==> src/rtl/result_hold_display.sv <==
// Result hold and display stage. A result is captured on done_tick and kept locked for at
// least HOLD_CYCLES cycles. It is shown on a 4-digit multiplexed seven-segment display.
// The ready output tells the engine when a new result will be accepted.
// Optional feature macro: LEADING_ZERO_BLANK_EN blanks leading zero digits of a shown result.
module result_hold_display #(
  parameter int unsigned HOLD_CYCLES = 12_500_000,
  parameter int unsigned SCAN_W      = 18
) (
  input  logic        clk,
  input  logic        reset,
  input  logic        done_tick,
  input  logic [15:0] result,
  output logic        ready,
  output logic        hold_tick,
  output logic        overrun,
  output logic [3:0]  an,
  output logic [7:0]  sseg
);

  localparam int unsigned HoldW = $clog2(HOLD_CYCLES);

  typedef enum logic [1:0] {StIdle, StHold, StShow} state_e;

  state_e             state_q, state_d;
  logic [HoldW-1:0]   hold_q, hold_d;
  logic [15:0]        value_q, value_d;
  logic [SCAN_W-1:0]  cnt_q, cnt_d;
  logic               ready_q, ready_d;
  logic               hold_tick_q, hold_tick_d;
  logic               overrun_q, overrun_d;
  logic [3:0]         an_q, an_d;
  logic [7:0]         sseg_q, sseg_d;
  logic [1:0]         digit;
  logic [3:0]         nibble;

  // Active-low {dp,g,f,e,d,c,b,a}; dp stays off.
  function automatic logic [7:0] hex7(input logic [3:0] h);
    logic [7:0] s;
    case (h)
      4'h0: s = 8'hC0;
      4'h1: s = 8'hF9;
      4'h2: s = 8'hA4;
      4'h3: s = 8'hB0;
      4'h4: s = 8'h99;
      4'h5: s = 8'h92;
      4'h6: s = 8'h82;
      4'h7: s = 8'hF8;
      4'h8: s = 8'h80;
      4'h9: s = 8'h90;
      4'hA: s = 8'h88;
      4'hB: s = 8'h83;
      4'hC: s = 8'hC6;
      4'hD: s = 8'hA1;
      4'hE: s = 8'h86;
      default: s = 8'h8E;
    endcase
    return s;
  endfunction

  // Capture / hold / show sequencing and the status flags.
  always_comb begin
    state_d     = state_q;
    hold_d      = hold_q;
    value_d     = value_q;
    overrun_d   = overrun_q;
    hold_tick_d = 1'b0;
    case (state_q)
      StIdle, StShow: begin
        if (done_tick) begin
          value_d = result;
          hold_d  = HoldW'(HOLD_CYCLES - 1);
          state_d = StHold;
        end
      end
      StHold: begin
        // A result arriving while locked is dropped, even on the expiry cycle.
        if (done_tick) overrun_d = 1'b1;
        if (hold_q == '0) begin
          state_d     = StShow;
          hold_tick_d = 1'b1;
        end else begin
          hold_d = hold_q - HoldW'(1);
        end
      end
      default: state_d = StIdle;
    endcase
    ready_d = (state_d != StHold);
  end

`ifdef LEADING_ZERO_BLANK_EN
  logic lead_zero;
`endif

  // Display drive is computed from next-state values so it lines up with the registered status.
  always_comb begin
    cnt_d  = cnt_q + SCAN_W'(1);
    digit  = cnt_d[SCAN_W-1 -: 2];
    nibble = value_d[{digit, 2'b00} +: 4];
    an_d   = ~(4'b0001 << digit);
    sseg_d = (state_d == StIdle) ? 8'hBF : hex7(nibble);
`ifdef LEADING_ZERO_BLANK_EN
    case (digit)
      2'd1:    lead_zero = (value_d[15:4] == 12'h000);
      2'd2:    lead_zero = (value_d[15:8] == 8'h00);
      2'd3:    lead_zero = (value_d[15:12] == 4'h0);
      default: lead_zero = 1'b0;
    endcase
    if (state_d != StIdle && lead_zero) begin
      an_d   = 4'hF;
      sseg_d = 8'hFF;
    end
`endif
  end

  // State and output registers with synchronous reset.
  always_ff @(posedge clk) begin
    if (reset) begin
      state_q     <= StIdle;
      hold_q      <= '0;
      value_q     <= '0;
      cnt_q       <= '0;
      ready_q     <= 1'b1;
      hold_tick_q <= 1'b0;
      overrun_q   <= 1'b0;
      an_q        <= 4'b1110;
      sseg_q      <= 8'hBF;
    end else begin
      state_q     <= state_d;
      hold_q      <= hold_d;
      value_q     <= value_d;
      cnt_q       <= cnt_d;
      ready_q     <= ready_d;
      hold_tick_q <= hold_tick_d;
      overrun_q   <= overrun_d;
      an_q        <= an_d;
      sseg_q      <= sseg_d;
    end
  end

  assign ready     = ready_q;
  assign hold_tick = hold_tick_q;
  assign overrun   = overrun_q;
  assign an        = an_q;
  assign sseg      = sseg_q;

endmodule

==> config.mk <==
export PLATFORM = asap7
export DESIGN_NAME = result_hold_display
export DESIGN_NICKNAME = d
export VERILOG_FILES = /design/src/rtl/result_hold_display.sv
export SDC_FILE = /design/constraint.sdc
export NUM_CORES = 1
export LEC_CHECK = 0
export ABC_AREA = 1
export ABC_CLOCK_PERIOD_IN_PS = 750
export BUFFER_PORTS_ARGS = -buffer_cell BUFx2_ASAP7_75t_R
export CAP_MARGIN = 15
export CELL_PAD_IN_SITES_DETAIL_PLACEMENT = 1
export CELL_PAD_IN_SITES_GLOBAL_PLACEMENT = 2
export CORE_MARGIN = 2
export CORE_UTILIZATION = 43
export CORNER = BC
export CTS_BUF_LIST = BUFx2_ASAP7_75t_R BUFx4_ASAP7_75t_R BUFx8_ASAP7_75t_R
export DETAILED_ROUTE_END_ITERATION = 10
export GPL_TIMING_DRIVEN = 0
export PLACE_DENSITY_LB_ADDON = 0.1
export SLEW_MARGIN = 20
export SYNTH_ARGS = -nofsm -noshare
export SYNTH_HDL_FRONTEND = slang
export SYNTH_SLANG_ARGS = --single-unit
==> constraint.sdc <==
# times in ps, capacitances in fF
create_clock -name clk -period 750 [get_ports clk]
set_input_delay 112.5 -clock clk [delete_from_list [all_inputs] [get_ports clk]]
set_output_delay 112.5 -clock clk [all_outputs]
set_load 5 [all_outputs]
==> asap7_excerpts/config.mk <==
# Excerpt of asap7/config.mk
# The design's config.mk overrides what is set with ?=.
export DONT_USE_CELLS          = *x1p*_ASAP7* *xp*_ASAP7*
export DONT_USE_CELLS          += SDF* ICG*
export IO_PLACER_H             ?= M4
export IO_PLACER_V             ?= M5
export PLACE_DENSITY ?= 0.60
export MIN_ROUTING_LAYER       ?= M2
export MIN_CLK_ROUTING_LAYER   ?= M4
export MAX_ROUTING_LAYER       ?= M7
==> asap7_excerpts/tech.lef <==
# Excerpt of asap7/lef/asap7_tech_1x_201209.lef
LAYER M2
  TYPE ROUTING ;
  DIRECTION HORIZONTAL ;
  WIDTH 0.018 ;
  PITCH 0.045 0.036 ;
END M2
LAYER M3
  TYPE ROUTING ;
  DIRECTION VERTICAL ;
  PITCH 0.036 ;
  WIDTH 0.018 ;
END M3
LAYER M4
  TYPE ROUTING ;
  DIRECTION HORIZONTAL ;
  PITCH 0.048 ;
  WIDTH 0.024 ;
END M4
LAYER M5
  TYPE ROUTING ;
  DIRECTION VERTICAL ;
  PITCH 0.048 ;
  WIDTH 0.024 ;
END M5
LAYER M6
  TYPE ROUTING ;
  DIRECTION HORIZONTAL ;
  PITCH 0.064 ;
  WIDTH 0.032 ;
END M6
LAYER M7
  TYPE ROUTING ;
  DIRECTION VERTICAL ;
  PITCH 0.064 ;
  WIDTH 0.032 ;
  TYPE ROUTING ;
  DIRECTION VERTICAL ;
END M7
# Excerpt of asap7/lef/asap7sc7p5t_28_R_1x_220121a.lef
SITE asap7sc7p5t
  CLASS CORE ;
  SIZE 0.054 BY 0.270 ;
END asap7sc7p5t
==> asap7_excerpts/setRC.tcl <==
# Excerpt of asap7/setRC.tcl
# kohm/um and fF/um, for estimates until the routed wires are extracted.
set_layer_rc -layer M2 -resistance 4.62311E-02 -capacitance 1.84542E-01
set_layer_rc -layer M3 -resistance 3.63251E-02 -capacitance 1.53955E-01
set_layer_rc -layer M4 -resistance 2.03083E-02 -capacitance 1.89434E-01
set_layer_rc -layer M5 -resistance 1.93005E-02 -capacitance 1.71593E-01
set_layer_rc -layer M6 -resistance 1.18619E-02 -capacitance 1.76146E-01
set_layer_rc -layer M7 -resistance 1.25311E-02 -capacitance 1.47030E-01
set_wire_rc -signal -resistance 3.23151E-02 -capacitance 1.73323E-01
set_wire_rc -clock -resistance 5.13971E-02 -capacitance 1.44549E-01
==> asap7_excerpts/cells.lib <==
/* An excerpt, not the whole library; the values are those that the flow read. Cells: for some kinds
   of gate, the type with the most instances after synthesis (run 1). It also covers part of the
   worst setup path after synthesis (run 1). Some of that path's arcs have their delay table, in
   full. All files have the units and conditions of the first. Other cells, attributes and tables
   are omitted. */
/* asap7/lib/NLDM/asap7sc7p5t_INVBUF_RVT_FF_nldm_220122.lib.gz */
library (asap7sc7p5t_INVBUF_RVT_FF_nldm_211120) {
  delay_model : table_lookup;
  capacitive_load_unit (1,ff);
  leakage_power_unit : "1pW";
  time_unit : "1ps";
  voltage_unit : "1V";
  nom_temperature : 0;
  nom_voltage : 0.77;
  operating_conditions (PVT_0P77V_0C) {
    process : 1;
    temperature : 0;
    voltage : 0.77;
  }
  lu_table_template (delay_template_7x7_x1) {
    variable_1 : input_net_transition;
    variable_2 : total_output_net_capacitance;
  }
  cell (BUFx2_ASAP7_75t_R) {
    area : 0.0729;
    pin (Y) {
      direction : output;
      function : "A";
      timing () {
        related_pin : "A";
        timing_sense : positive_unate;
        timing_type : combinational;
        cell_rise (delay_template_7x7_x1) {
          index_1 ("5, 10, 20, 40, 80, 160, 320");
          index_2 ("1.44, 2.88, 5.76, 11.52, 23.04, 46.08, 92.16");
          values ( \
            "12.833, 15.1458, 19.2469, 27.0069, 42.2618, 72.6543, 133.354", \
            "14.375, 16.6819, 20.7855, 28.5441, 43.7948, 74.1835, 134.892", \
            "17.1077, 19.4002, 23.4934, 31.2509, 46.5124, 76.8973, 137.61", \
            "20.8177, 23.184, 27.2907, 35.1222, 50.3904, 80.7705, 141.482", \
            "25.6039, 28.1015, 32.3042, 40.0777, 55.4388, 85.8452, 146.558", \
            "31.6728, 34.398, 38.8072, 46.5747, 61.8341, 92.0182, 152.527", \
            "38.4882, 41.6179, 46.4592, 54.3858, 69.8277, 100.137, 160.306" \
          );
        }
      }
    }
    pin (A) {
      direction : input;
      capacitance : 0.577042;
    }
  }
  cell (INVx1_ASAP7_75t_R) {
    area : 0.04374;
    leakage_power () {
      value : 32.6162;
    }
    pin (Y) {
      direction : output;
      function : "!A";
    }
    pin (A) {
      direction : input;
      capacitance : 0.683716;
    }
  }
}
/* asap7/lib/NLDM/asap7sc7p5t_SIMPLE_RVT_FF_nldm_211120.lib.gz */
library (asap7sc7p5t_SIMPLE_RVT_FF_nldm_250407) {
  lu_table_template (delay_template_7x7) {
    variable_1 : input_net_transition;
    variable_2 : total_output_net_capacitance;
  }
  cell (AND2x2_ASAP7_75t_R) {
    area : 0.08748;
    pin (Y) {
      direction : output;
      function : "(A * B)";
      timing () {
        related_pin : "B";
        timing_sense : positive_unate;
        timing_type : combinational;
        cell_fall (delay_template_7x7) {
          index_1 ("5, 10, 20, 40, 80, 160, 320");
          index_2 ("1.44, 2.88, 5.76, 11.52, 23.04, 46.08, 92.16");
          values ( \
            "13.9294, 16.1726, 19.993, 26.9498, 40.448, 67.2566, 120.767", \
            "15.5715, 17.8149, 21.6388, 28.6146, 42.1023, 68.8939, 122.448", \
            "18.7696, 20.9977, 24.8384, 31.8057, 45.2973, 72.1149, 125.675", \
            "23.5796, 25.9486, 29.8863, 36.932, 50.426, 77.243, 130.764", \
            "30.38, 32.9329, 37.0757, 44.2087, 57.7727, 84.57, 138.107", \
            "40.1348, 43.0062, 47.404, 54.7516, 68.3536, 95.1079, 148.678", \
            "54.5025, 57.6843, 62.6229, 70.5026, 84.3015, 110.899, 164.382" \
          );
        }
      }
    }
    pin (A) {
      direction : input;
      capacitance : 0.565527;
    }
    pin (B) {
      direction : input;
      capacitance : 0.577011;
    }
  }
  cell (NOR2x1_ASAP7_75t_R) {
    area : 0.08748;
    cell_leakage_power : 45.8729;
    leakage_power () {
      value : 45.8729;
    }
    pin (Y) {
      direction : output;
      function : "(!A * !B)";
    }
    pin (A) {
      direction : input;
      capacitance : 1.08944;
    }
    pin (B) {
      direction : input;
      capacitance : 1.10419;
    }
  }
}
/* asap7/lib/NLDM/asap7sc7p5t_SEQ_RVT_FF_nldm_220123.lib */
library (asap7sc7p5t_SEQ_RVT_FF_nldm_220123) {
  cell (DFFHQNx1_ASAP7_75t_R) {
    area : 0.2916;
    leakage_power () {
      value : 150.698;
    }
    pin (QN) {
      direction : output;
      function : "IQN";
    }
    pin (CLK) {
      direction : input;
      capacitance : 0.52201;
    }
    pin (D) {
      direction : input;
      capacitance : 0.62135;
    }
    ff (IQN,IQNN) {
      clocked_on : "CLK";
      next_state : "!D";
    }
  }
}
# Use of the excerpt's cells after synthesis (run 1)
# synth_cells_by_type
lib_cell	n	area_um2
DFFHQNx1	74	21.578
INVx1	72	3.149
NOR2x1	68	5.949
AND2x2	21	1.837
BUFx2	14	1.021
types not in the excerpt (22)	243	25.923
total	492	59.457

# Worst setup path after synthesis (run 1), arc by arc
# No wires, ideal clock.
# synth_launch
kind	input to register
input_arrival_ps	112.5
# synth_arcs
lib_cell	pins	edge_in_out	input_slew_ps	fanout	output_load_fF	arc_delay_ps	t_out_ps
AND2x2	B->Y	fall->fall	0.0	4	2.94	14.6	127.1
INVx1	A->Y	fall->rise	11.2	4	3.89	15.7	142.8
BUFx2	A->Y	rise->rise	25.3	10	7.17	26.4	169.2
NOR2x1	B->Y	rise->fall	24.4	1	0.63	9.0	178.1
AO21x1	B->Y	fall->fall	9.7	2	2.34	20.6	198.7
AOI21x1	B->Y	fall->rise	14.9	1	1.24	11.8	210.5
OAI21x1	A1->Y	rise->fall	19.3	1	2.22	11.2	221.8
NAND2x2	B->Y	fall->rise	19.9	9	9.19	22.0	243.8
XOR2x2	A->Y	rise->fall	33.9	1	1.09	26.6	270.4
AOI21x1	A2->Y	fall->rise	8.4	2	2.32	12.5	282.9
NAND2x1	B->Y	rise->fall	22.8	1	1.05	8.9	291.8
NAND2x1	A->Y	fall->rise	11.5	1	0.62	9.5	301.3
# synth_path_end
t_arrival_ps	301.3
t_required_ps	734.6
slack_ps	433.3

==> impl_results.md, run 1 <==
- Post-synth top cells: DFFHQNx1, INVx1, NOR2x1
- Port Buffers: 31
- Initial DRC Count: 42
- Outcome: complete, no violations
- YS warnings: 1
- Global-route wire length before repair: 1890 um
- HP Class: reg2reg
- Setup CP Type: in2reg
- Cts bufs inserted: 9
- Maximum fanout along the worst path: 10
- Worst EP arrival: between 300 and 400 ps
- Number of buffers added for setup after CTS: 0
- Total chip power: 0.342 mW
- Most frequent cell after synthesis: DFFHQNx1
- Final min period: 304 ps
- Hold-fix buffer count after cts: 0
- Total Neg Setup Slack: 0 ps
- RSZ-0062 raised after global routing: no
- Routed via count: roughly 3.8k
- CP startpoint kind: primary input
- Skew-Pair Late Insertion Delay: 48 ps
- Pre-Repair DR Iteration Count: 2
- Slew HR: 0.749
- Slew @ Worst Pin: 80.2 ps
- Drt wl/cell: roughly 1.8 um
- Drt total wl: approximately 1100 um
- # IOs: 34
- CTS tree: built
- Setup violations, final: 0
- Rows: 42
- GPL Wtd Cong: 0.530
- Crit share post-route: 0.405
- Fin nets: 553
- Worst Slack Setup Final: 446 ps
- Vias in the first global route: around 4k
- VDD IR max: 1.60 mV
- Area share of the largest cell type after synthesis: 0.363
- Multi-input logic area: 33.5 um2
- Hold slack final: 41.3 ps
- Mapped Nets: 511
- PwrDens: 5210 mW/mm2
- Maximum clock frequency: 3290 MHz
- Total GRT Usage: 0.0591
- Sequential fraction of the synthesis area: 0.363
- Post-route antenna net violation count: 0
- Storage element area: 21.6 um2
- Full die area: 248 um2
- DIE WIDTH: between 15 and 20 um
- Die Height: 15.8 um
- Avg Cell Area, Syn: about 0.12 um2
- Pre-CTS setup slack: 393 ps
- Worst r2r path cells: 12
- Starting Density: 0.450
- Finished Cell Area: 65.6 um2
- Worst Skew: 2.90 ps
- Final max-slew violation count: 0
- # fillers: 955
- CP Capture Point: hold_q[8]$_SDFFE_PP0P_
- Required @ worst endpoint: 787 ps
- Post-synthesis register bit count: 74
- P_leak: 38.0 nW
- DP Area: 64.2 um2
- Ant diodes: 0
- DRC Markers: 0
- Gate Count Post-Synth: 492
- Reg2reg end: sseg[0]$_SDFF_PP1_
- Reg2Reg Launch Point: cnt_q[0]$_SDFF_PP0_
- Largest net degree at the start of global routing: 13
- Dpl hpwl: about 890 um
- Synthesized area: a little under 60 um2
- Yosys cell types: 27
- Ys async rst share: 0
- Clock Pin Slew Worst Setup and Hold Paths: 18 ps
- Clk sink count: 74
- Vias per cell: 6.14
- R2R Setup Slk: 453 ps
- Longest Clk Path Bufs: 2
- Endpoints failing hold: 0
- Synth Flop Type: DFFHQNx1
- CTS Root Buffer Type: BUFx4
- Share of layout cells above drive strength 1: 0.215
- H-tree depth: 3
- P&R area growth vs syn: 10.3%
- CP endpoint kind: register
- Synth top area cells: DFFHQNx1, NOR2x1, NAND2x1
- Core area: 132 um2
- Post-synth top area cell: DFFHQNx1
- Max cap viols: 0
- Crit path launch: done_tick
- Resize count post-CTS: 0
- GRT overflow: 0
cells in the final DEF, fill, tap and decap left out, types with 7 or more instances in the layout:
master and instances:
OAI21x1 18, XOR2x2 8, NAND2x1 61, NAND3x1 8, BUFx4 9, AOI21x1 43
INVx1 72, AO21x1 31, DFFHQNx1 74, NOR3x1 7, NOR2x1 68, AND3x1 27
BUFx2 47, AND2x2 21, NAND2x2 8
power breakdown:
part	internal, mW	leakage [nW]	switching, mW	total (mW)
registers	0.160	11.7	0.00612	0.166
logic	0.0338	25.3	0.0508	0.0846
clock network	0.0353	1.02	0.0556	0.0909
cell families after synthesis:
family                    share of synthesized area
xor gates and xnor gates                     0.0245
DFF                                           0.363
other                                      0.000736
AOI/OAI and AO/OA                             0.183
buffers and inverters                        0.0736
and+or+nand+nor                               0.356
worst max-delay path, cell delays in order:
cell     delay (ps)
BUFx2            14
AND2x2           19
BUFx2            27
BUFx2            36
AOI21x1          45
INVx3            26
NAND2x1          24
XOR2x2           26
NOR2x1            7
metal layers:
| metal | wire length, um | GRT usage | share of wire | up-vias |
|---|---|---|---|---|
| M4 | 45 | 0.0156 | 0.040 | 32 |
| M7 | 0 | 0 | 0 | - |
| M3 | 587 | 0.128 | 0.52 | 79 |
| M6 | 0 | 0 | 0 | 0 |
| M5 | 39 | 0.0214 | 0.035 | 0 |
| M1 | - | - | - | 1636 |
| M2 | 454 | 0.120 | 0.40 | 2078 |
registers in the layout, indices dropped and copies added, names as in the netlist:
signal and count:
an 4, cnt_q 18, hold_q 24, hold_tick 1, overrun 1, ready 1
sseg 7, state_q 2, value_q 16
how the worst min path moves through the flow:
stage                            start                   end  cells after the start
6_report          cnt_q[15]$_SDFF_PP0_  cnt_q[15]$_SDFF_PP0_                      1
4_1_cts           cnt_q[15]$_SDFF_PP0_  cnt_q[15]$_SDFF_PP0_                      1
2_1_floorplan  hold_q[23]$_SDFFE_PP0P_  hold_tick$_SDFF_PP0_                      1
3_5_place_dp   hold_q[23]$_SDFFE_PP0P_  hold_tick$_SDFF_PP0_                      1
3_3_place_gp      cnt_q[15]$_SDFF_PP0_  cnt_q[15]$_SDFF_PP0_                      1
5_1_grt           cnt_q[15]$_SDFF_PP0_  cnt_q[15]$_SDFF_PP0_                      1
cell type report:
type	count	share of cell area
Buffer	14	0.0156
Clock buffer	11	0.0162
Clock inverter	5	0.00556
Inverter	75	0.0511
Multi-Input combinational cell	328	0.510
Sequential cell	74	0.329
Tap cell	84	0.0373
Tie cell	1	0.000667
Timing Repair Buffer	31	0.0345
per-stage QoR:
stage | utilization | cells
2_1_floorplan | - | 492
3_3_place_gp | 0.485 | 607
3_5_place_dp | 0.485 | 607
4_1_cts | 0.496 | 623
5_1_grt | 0.496 | 623
6_report | 0.496 | 623
Power figures use the tool's default switching activity.
==> run 2: changes to the inputs <==
--- a/config.mk
+++ b/config.mk
@@ -6,13 +6,13 @@
 export NUM_CORES = 1
 export LEC_CHECK = 0
 export ABC_AREA = 1
-export ABC_CLOCK_PERIOD_IN_PS = 750
+export ABC_CLOCK_PERIOD_IN_PS = 265
 export BUFFER_PORTS_ARGS = -buffer_cell BUFx2_ASAP7_75t_R
 export CAP_MARGIN = 15
 export CELL_PAD_IN_SITES_DETAIL_PLACEMENT = 1
 export CELL_PAD_IN_SITES_GLOBAL_PLACEMENT = 2
 export CORE_MARGIN = 2
-export CORE_UTILIZATION = 43
+export CORE_UTILIZATION = 36
 export CORNER = BC
 export CTS_BUF_LIST = BUFx2_ASAP7_75t_R BUFx4_ASAP7_75t_R BUFx8_ASAP7_75t_R
 export DETAILED_ROUTE_END_ITERATION = 10
==> constraint.sdc (replaced) <==
# times in ps, capacitances in fF
create_clock -name clk -period 265 [get_ports clk]
set_input_delay 39.75 -clock clk [delete_from_list [all_inputs] [get_ports clk]]
set_output_delay 39.75 -clock clk [all_outputs]
set_load 5 [all_outputs]
==> run 2 against run 1 <==
Compared with the run above: wire length up 8.6%; global-route usage down 0.52 points; critical path depth up 2; combinational power rose to 3.2 times the previous value; sequential power rose to 2.8 times the previous value; utilization down 6.6 points; clock power rose to 2.9 times the previous value; sequential share of layout area down 1.9 points; register-to-register slack worse by 450 ps; critical endpoint is now sseg[0]$_SDFF_PP1_.
==> impl_results.md, run 2 (synthesized netlist as in run 1, its figures left out) <==
- Outcome: complete, no violations (unchanged)
- GPL Wtd Cong: 0.542 (was 0.530)
- Drt total wl: 1230 um (was 1130 um)
- Top Layer Used: M5 (unchanged)
- Final std cells w/o fill: 670 (was 623)
- Drt wl/cell: 1.83 um (was 1.81 um)
- VDD IR max: 3.21 mV (was 1.60 mV)
- Slew @ Worst Pin: 73.9 ps (was 80.2 ps)
- Cts bufs inserted: 9 (unchanged)
- Largest Register: hold_q (unchanged)
- Full die area: 284 um2 (was 248 um2)
- HP Class: in2reg (was reg2reg)
- Port Buffers: 31 (unchanged)
- Setup CP Type: reg2reg (was in2reg)
- WL M2: 536 um (was 454 um)
- Vias in the first global route: 3953 (was 3987)
- DRC Markers: 0 (unchanged)
- PwrDens: 14300 mW/mm2 (was 5210 mW/mm2)
- Final max-slew violation count: 0 (unchanged)
- # fillers: 1086 (was 955)
- M4 wire len: 48 um (was 45 um)
- Ant diodes: 0 (unchanged)
- P&R area growth vs syn: 17.5% (was 10.3%)
- Routed via count: 4068 (was 3825)
- Rows: 47 (was 42)
- Worst EP arrival: 299 ps (was 341 ps)
- Total GRT Usage: 0.0539 (was 0.0591)
- Maximum clock frequency: 3860 MHz
- Global-route wire length before repair: 1950 um (was 1890 um)
- Setup violations, final: 0 (unchanged)
- Required @ worst endpoint: 305 ps (was 787 ps)
- Worst Skew: 3.02 ps (was 2.90 ps)
- Largest net degree at the start of global routing: 13 (unchanged)
- Core area: 162 um2 (was 132 um2)
- Max cap viols: 0 (unchanged)
- Largest regs: hold_q: 24 flops, cnt_q: 18 flops, value_q: 16 flops (unchanged)
- Vias per cell: 6.07 (was 6.14)
- RSZ-0062 raised after global routing: yes (was no)
- Longest Clk Path Bufs: 2 (unchanged)
- Initial DRC Count: 45 (was 42)
- Share of layout cells above drive strength 1: 0.285 (was 0.215)
- Maximum fanout along the worst path: 8 (was 10)
- CP startpoint kind: register (was primary input)
- Max reg flops: 24 (unchanged)
- Clock Pin Slew Worst Setup and Hold Paths: 19 ps (was 18 ps)
- Slew HR: 0.769 (was 0.749)
- # IOs: 34 (unchanged)
- CTS tree: built (unchanged)
- Dpl hpwl: 907 um (was 894 um)
- Post-route antenna net violation count: 0 (unchanged)
- Routed wl M3: 602 um (was 587 um)
- GRT overflow: 0 (unchanged)
- Placed Cells: 617 (was 607)
- Commonest non-fill, non-tap cells in the layout: INVx1, DFFHQNx1, NOR2x1, NAND2x1 (was DFFHQNx1, INVx1, NOR2x1, NAND2x1, BUFx2)
- Clk sink count: 74 (unchanged)
- CP endpoint kind: register (unchanged)
- CTS Root Buffer Type: BUFx4 (unchanged)
- Pre-Repair DR Iteration Count: 2 (unchanged)
- H-tree depth: 3 (unchanged)
- Fin nets: 590 (was 553)
- Skew-Pair Late Insertion Delay: 48 ps (about the same)
- Total chip power: 1.00 mW (was 0.342 mW)
- Multi-input logic area: 33.9 um2 (was 33.5 um2)
- Endpoints failing hold: 0 (unchanged)
- DIE WIDTH: 16.9 um (was 15.8 um)
- Die Height: 16.9 um (was 15.8 um)
- Starting Density: 0.366 (was 0.450)
- Storage element area: 21.6 um2 (about the same)
- Crit share post-route: 0.977
- Final min period: 259 ps
- P_leak: 42.8 nW (was 38.0 nW)
==> run 2: path summary, 6_finish.rpt <==
| path | from | cells after the start | end | slack, ps |
|---|---|---|---|---|
| setup / recovery | cnt_q[0]$_SDFF_PP0_ | 11 | sseg[0]$_SDFF_PP1_ | 6 |
| hold / removal | result[10] | 3 | value_q[10]$_SDFF_PP0_ | 7 |
| setup reg to reg | cnt_q[0]$_SDFF_PP0_ | 11 | sseg[0]$_SDFF_PP1_ | 6 |
| hold reg to reg | hold_q[23]$_SDFFE_PP0P_ | 1 | hold_tick$_SDFF_PP0_ | 40 |
==> run 2: layout make-up <==
class	count	share of cell area
clock inverter	6	0.00543
timing repair buffer	67	0.0795
tie	1	0.000626
multi-input combinational	329	0.486
clock buffer	10	0.0157
sequential	74	0.310
tap	94	0.0392
buffer	14	0.0159
inverter	75	0.0484
==> run 2: critical path: stages, from the launching register on <==
cell      delay, ps
DFFHQNx1         46
NOR2x2           19
NAND2x2          17
NOR3x1           17
NAND2x1          15
XOR2x2           31
BUFx4f           20
AO21x1           21
NAND2x2          20
OA21x2           21
AOI21x1          10
NAND2x2           8
==> run 2: metrics by stage <==
step | util | setup WS, ps | setup TNS [ps] | hold WS, ps | cell area (um2)
2_1_floorplan | - | -5.04 | -8.07 | 38.5 | 59.5
3_3_place_gp | 0.397 | -29.6 | -324 | 40.9 | 64.5
3_5_place_dp | 0.397 | -30.3 | -353 | 41.0 | 64.5
4_1_cts | 0.419 | 0.0499 | 0 | 4.42 | 68.0
5_1_grt | 0.430 | -3.44 | -4.87 | 2.99 | 69.9
6_report | 0.430 | 5.98 | 0 | 7.12 | 69.9
==> run 2: report_power, final <==
part	internal, mW	switching, mW	total [mW]
clock network	0.107	0.156	0.263
registers	0.454	0.0161	0.470
logic	0.113	0.155	0.268
==> run 2: what timing repair did <==
| action | CTS | global route |
|---|---|---|
| setup buffers | 19 | 17 |
| hold buffers | 0 | 0 |
| gates cloned | 0 | 1 |
| gates resized for setup | 7 | 9 |
| pin swaps | 11 | 5 |
| endpoints found under the setup margin | 29 | 22 |
==> run 2: layer usage <==
layer	vias up	global-route usage
M2	2216	0.121
M7	-	0
M6	0	0
M5	0	0.0183
M4	32	0.0147
M3	108	0.107
M1	1712	-
==> run 3: changes to the inputs <==
--- a/config.mk
+++ b/config.mk
@@ -11,6 +11,7 @@
 export CAP_MARGIN = 15
 export CELL_PAD_IN_SITES_DETAIL_PLACEMENT = 1
 export CELL_PAD_IN_SITES_GLOBAL_PLACEMENT = 2
+export CORE_ASPECT_RATIO = 1.2
 export CORE_MARGIN = 2
 export CORE_UTILIZATION = 36
 export CORNER = BC
==> run 3 against run 2 <==
Compared with the run above: sequential cell count is the same; global-route usage is 0.073 points higher; sequential power is essentially flat; clock power rose by 7.6%; total power is 2.2% higher; critical endpoint unchanged.
==> impl_results.md, run 3 (synthesized netlist as in run 1, its figures left out) <==
- Outcome: complete, no violations (unchanged)
- Ant diodes: 0 (unchanged)
- PwrDens: 14500 mW/mm2 (was 14300 mW/mm2)
- Slew HR: 0.784 (was 0.769)
- Largest net degree at the start of global routing: 12 (was 13)
- Net Switching: 0.322 mW (was 0.327 mW)
- RSZ-0062 raised after global routing: yes (unchanged)
- DP Area: 64.7 um2 (was 64.5 um2)
- WL M2: 488 um (was 536 um)
- Initial DRC Count: 34 (was 45)
- DIE WIDTH: 15.7 um (was 16.9 um)
- Hold depth: 3 (unchanged)
- Fin nets: 592 (was 590)
- Total Neg Setup Slack: 0 ps (unchanged)
- Worst Slack Setup Final: 2.38 ps (was 5.98 ps)
- Worst EP arrival: 302 ps (was 299 ps)
- Reg2Reg Launch Point: cnt_q[0]$_SDFF_PP0_ (unchanged)
- HP Class: in2reg (unchanged)
- Clock Pin Slew Worst Setup and Hold Paths: 17 ps (was 19 ps)
- Finished Cell Area: 70.6 um2 (was 69.9 um2)
- Clk sink count: 74 (unchanged)
- Commonest non-fill, non-tap cells in the layout: DFFHQNx1, INVx1, NOR2x1, NAND2x1, BUFx2 (was INVx1, DFFHQNx1, NOR2x1, NAND2x1)
- Pre-Repair DR Iteration Count: 2 (unchanged)
- Post-route antenna net violation count: 0 (unchanged)
- R2R Setup Slk: 2 ps (was 6 ps)
- Max reg flops: 24 (unchanged)
- HP Start: result[7] (was result[10])
- Largest Register: hold_q (unchanged)
- Crit share post-route: 0.991 (was 0.977)
- Maximum fanout along the worst path: 8 (unchanged)
- Worst r2r path cells: 11 (unchanged)
- Longest Clk Path Bufs: 2 (unchanged)
- Global-route wire length before repair: 1970 um (was 1950 um)
- H-tree depth: 3 (unchanged)
- Most common cell after layout, fill and taps aside: DFFHQNx1
- Crit path launch: cnt_q[0]$_SDFF_PP0_ (unchanged)
- P_leak: 43.2 nW (was 42.8 nW)
- Largest regs: hold_q: 24 flops, cnt_q: 18 flops, value_q: 16 flops (unchanged)
- Storage element area: 21.6 um2 (about the same)
- Drt wl/cell: 1.81 um (was 1.83 um)
- Starting Density: 0.370 (was 0.366)
- Core area: 161 um2 (was 162 um2)
- Maximum clock frequency: 3810 MHz (was 3860 MHz)
- Total GRT Usage: 0.0546 (was 0.0539)
- CTS Root Buffer Type: BUFx4 (unchanged)
- Endpoints failing hold: 0 (unchanged)
- Switching Fraction: 0.314 (was 0.327)
- Dpl hpwl: 945 um (was 907 um)
- Clock share of power: 0.276 (was 0.263)
- Vias per cell: 5.81 (was 6.07)
- Worst Skew: 2.82 ps (was 3.02 ps)
- GRT overflow: 0 (unchanged)
- Routed via count: 3952 (was 4068)
- Final max-slew violation count: 0 (unchanged)
- Vias in the first global route: 4118 (was 3953)
- VDD IR max: 3.21 mV (about the same)
- Required @ worst endpoint: 304 ps (was 305 ps)
- Full die area: 284 um2 (about the same)
- Setup violations, final: 0 (unchanged)
- CTS tree: built (unchanged)
- Finished Core Util: 0.439 (was 0.430)
- Rows: 51 (was 47)
- Internal: 0.702 mW (was 0.674 mW)
- GPL Wtd Cong: 0.518 (was 0.542)
- Slew @ Worst Pin: 69.1 ps (was 73.9 ps)
- Register share of total power: 0.459 (was 0.470)
- Multi-input logic area: 33.9 um2 (about the same)
- Pre-CTS setup slack: -35.9 ps (was -30.3 ps)
- # fillers: 1094 (was 1086)
- Setup CP Type: reg2reg (unchanged)
- M4 wire len: 43 um (was 48 um)
- Share of layout cells above drive strength 1: 0.289 (was 0.285)
- Cts bufs inserted: 9 (unchanged)
- Port Buffers: 31 (unchanged)
- CP startpoint kind: register (unchanged)
- # IOs: 34 (unchanged)
- Gate power share: 0.264 (was 0.268)
- DRC Markers: 0 (unchanged)
- Drt total wl: 1230 um (about the same)
- CP endpoint kind: register (unchanged)
- Skew-Pair Late Insertion Delay: 47 ps (was 48 ps)
- Routed wl M3: 654 um (was 602 um)
- Max cap viols: 0 (unchanged)
- P&R area growth vs syn: 18.7% (was 17.5%)
- Final min period: 263 ps (was 259 ps)
- Die Height: 18.1 um (was 16.9 um)
==> run 3: worst paths after layout <==
| path | to |
|---|---|
| worst max-delay path | sseg[0]$_SDFF_PP1_ |
| worst min-delay path | value_q[7]$_SDFF_PP0_ |
| worst max register to register | sseg[0]$_SDFF_PP1_ |
| worst min register to register | cnt_q[15]$_SDFF_PP0_ |
==> run 3: routing by layer <==
| metal | vias up | part of all wire | GRT usage |
|---|---|---|---|
| M5 | 0 | 0.037 | 0.0208 |
| M3 | 90 | 0.53 | 0.121 |
| M7 | - | 0 | 0 |
| M2 | 2113 | 0.40 | 0.109 |
| M1 | 1715 | - | - |
| M6 | 0 | 0 | 0 |
| M4 | 34 | 0.035 | 0.0124 |
==> run 3: final cells by class <==
| cell class | instances | area share |
|---|---|---|
| repair buffers | 70 | 0.0845 |
| tie cells | 1 | 0.000620 |
| plain buffers | 14 | 0.0155 |
| clock inverters | 2 | 0.00186 |
| inverters | 75 | 0.0479 |
| clock buffers | 14 | 0.0211 |
| well taps | 102 | 0.0421 |
| flip-flops and latches | 74 | 0.306 |
| multi-input cells | 328 | 0.480 |
==> run 3: worst max-delay path, cell delays in order, from the launching register on <==
cell	delay, ps
DFFHQNx1	46
NOR2x2	16
NAND2x2	18
NOR3x1	20
NAND2x1	18
XOR2x2	32
BUFx3	20
AO21x1	20
NAND2x2	19
OA21x2	21
AOI21x1	11
NAND2x2	8
==> run 3: power by group through the flow <==
| stage | combinational [mW] | clock [mW] | sequential [mW] |
|---|---|---|---|
| finish | 0.271 | 0.283 | 0.470 |
| CTS | 0.258 | 0.289 | 0.471 |
| global placement | 0.242 | 0 | 0.486 |
| detailed placement | 0.244 | 0 | 0.487 |
| global route | 0.285 | 0.299 | 0.471 |
| floorplan | 0.209 | 0 | 0.484 |
==> run 3: repair_timing <==
action                                  CTS  global route
gates resized for setup                   8             7
endpoints found under the setup margin   29            20
hold buffers                              0             0
setup buffers                            21            18
pin swaps                                10            14
==> run 3: stage by stage <==
step	hold slack, ps	total power [mW]	instances
after detailed placement	41.3	0.730	625
final	9.04	1.02	680
after global routing	6.10	1.06	680
after CTS	6.69	1.02	662
after global placement	40.2	0.728	625
after floorplan	38.5	0.694	492
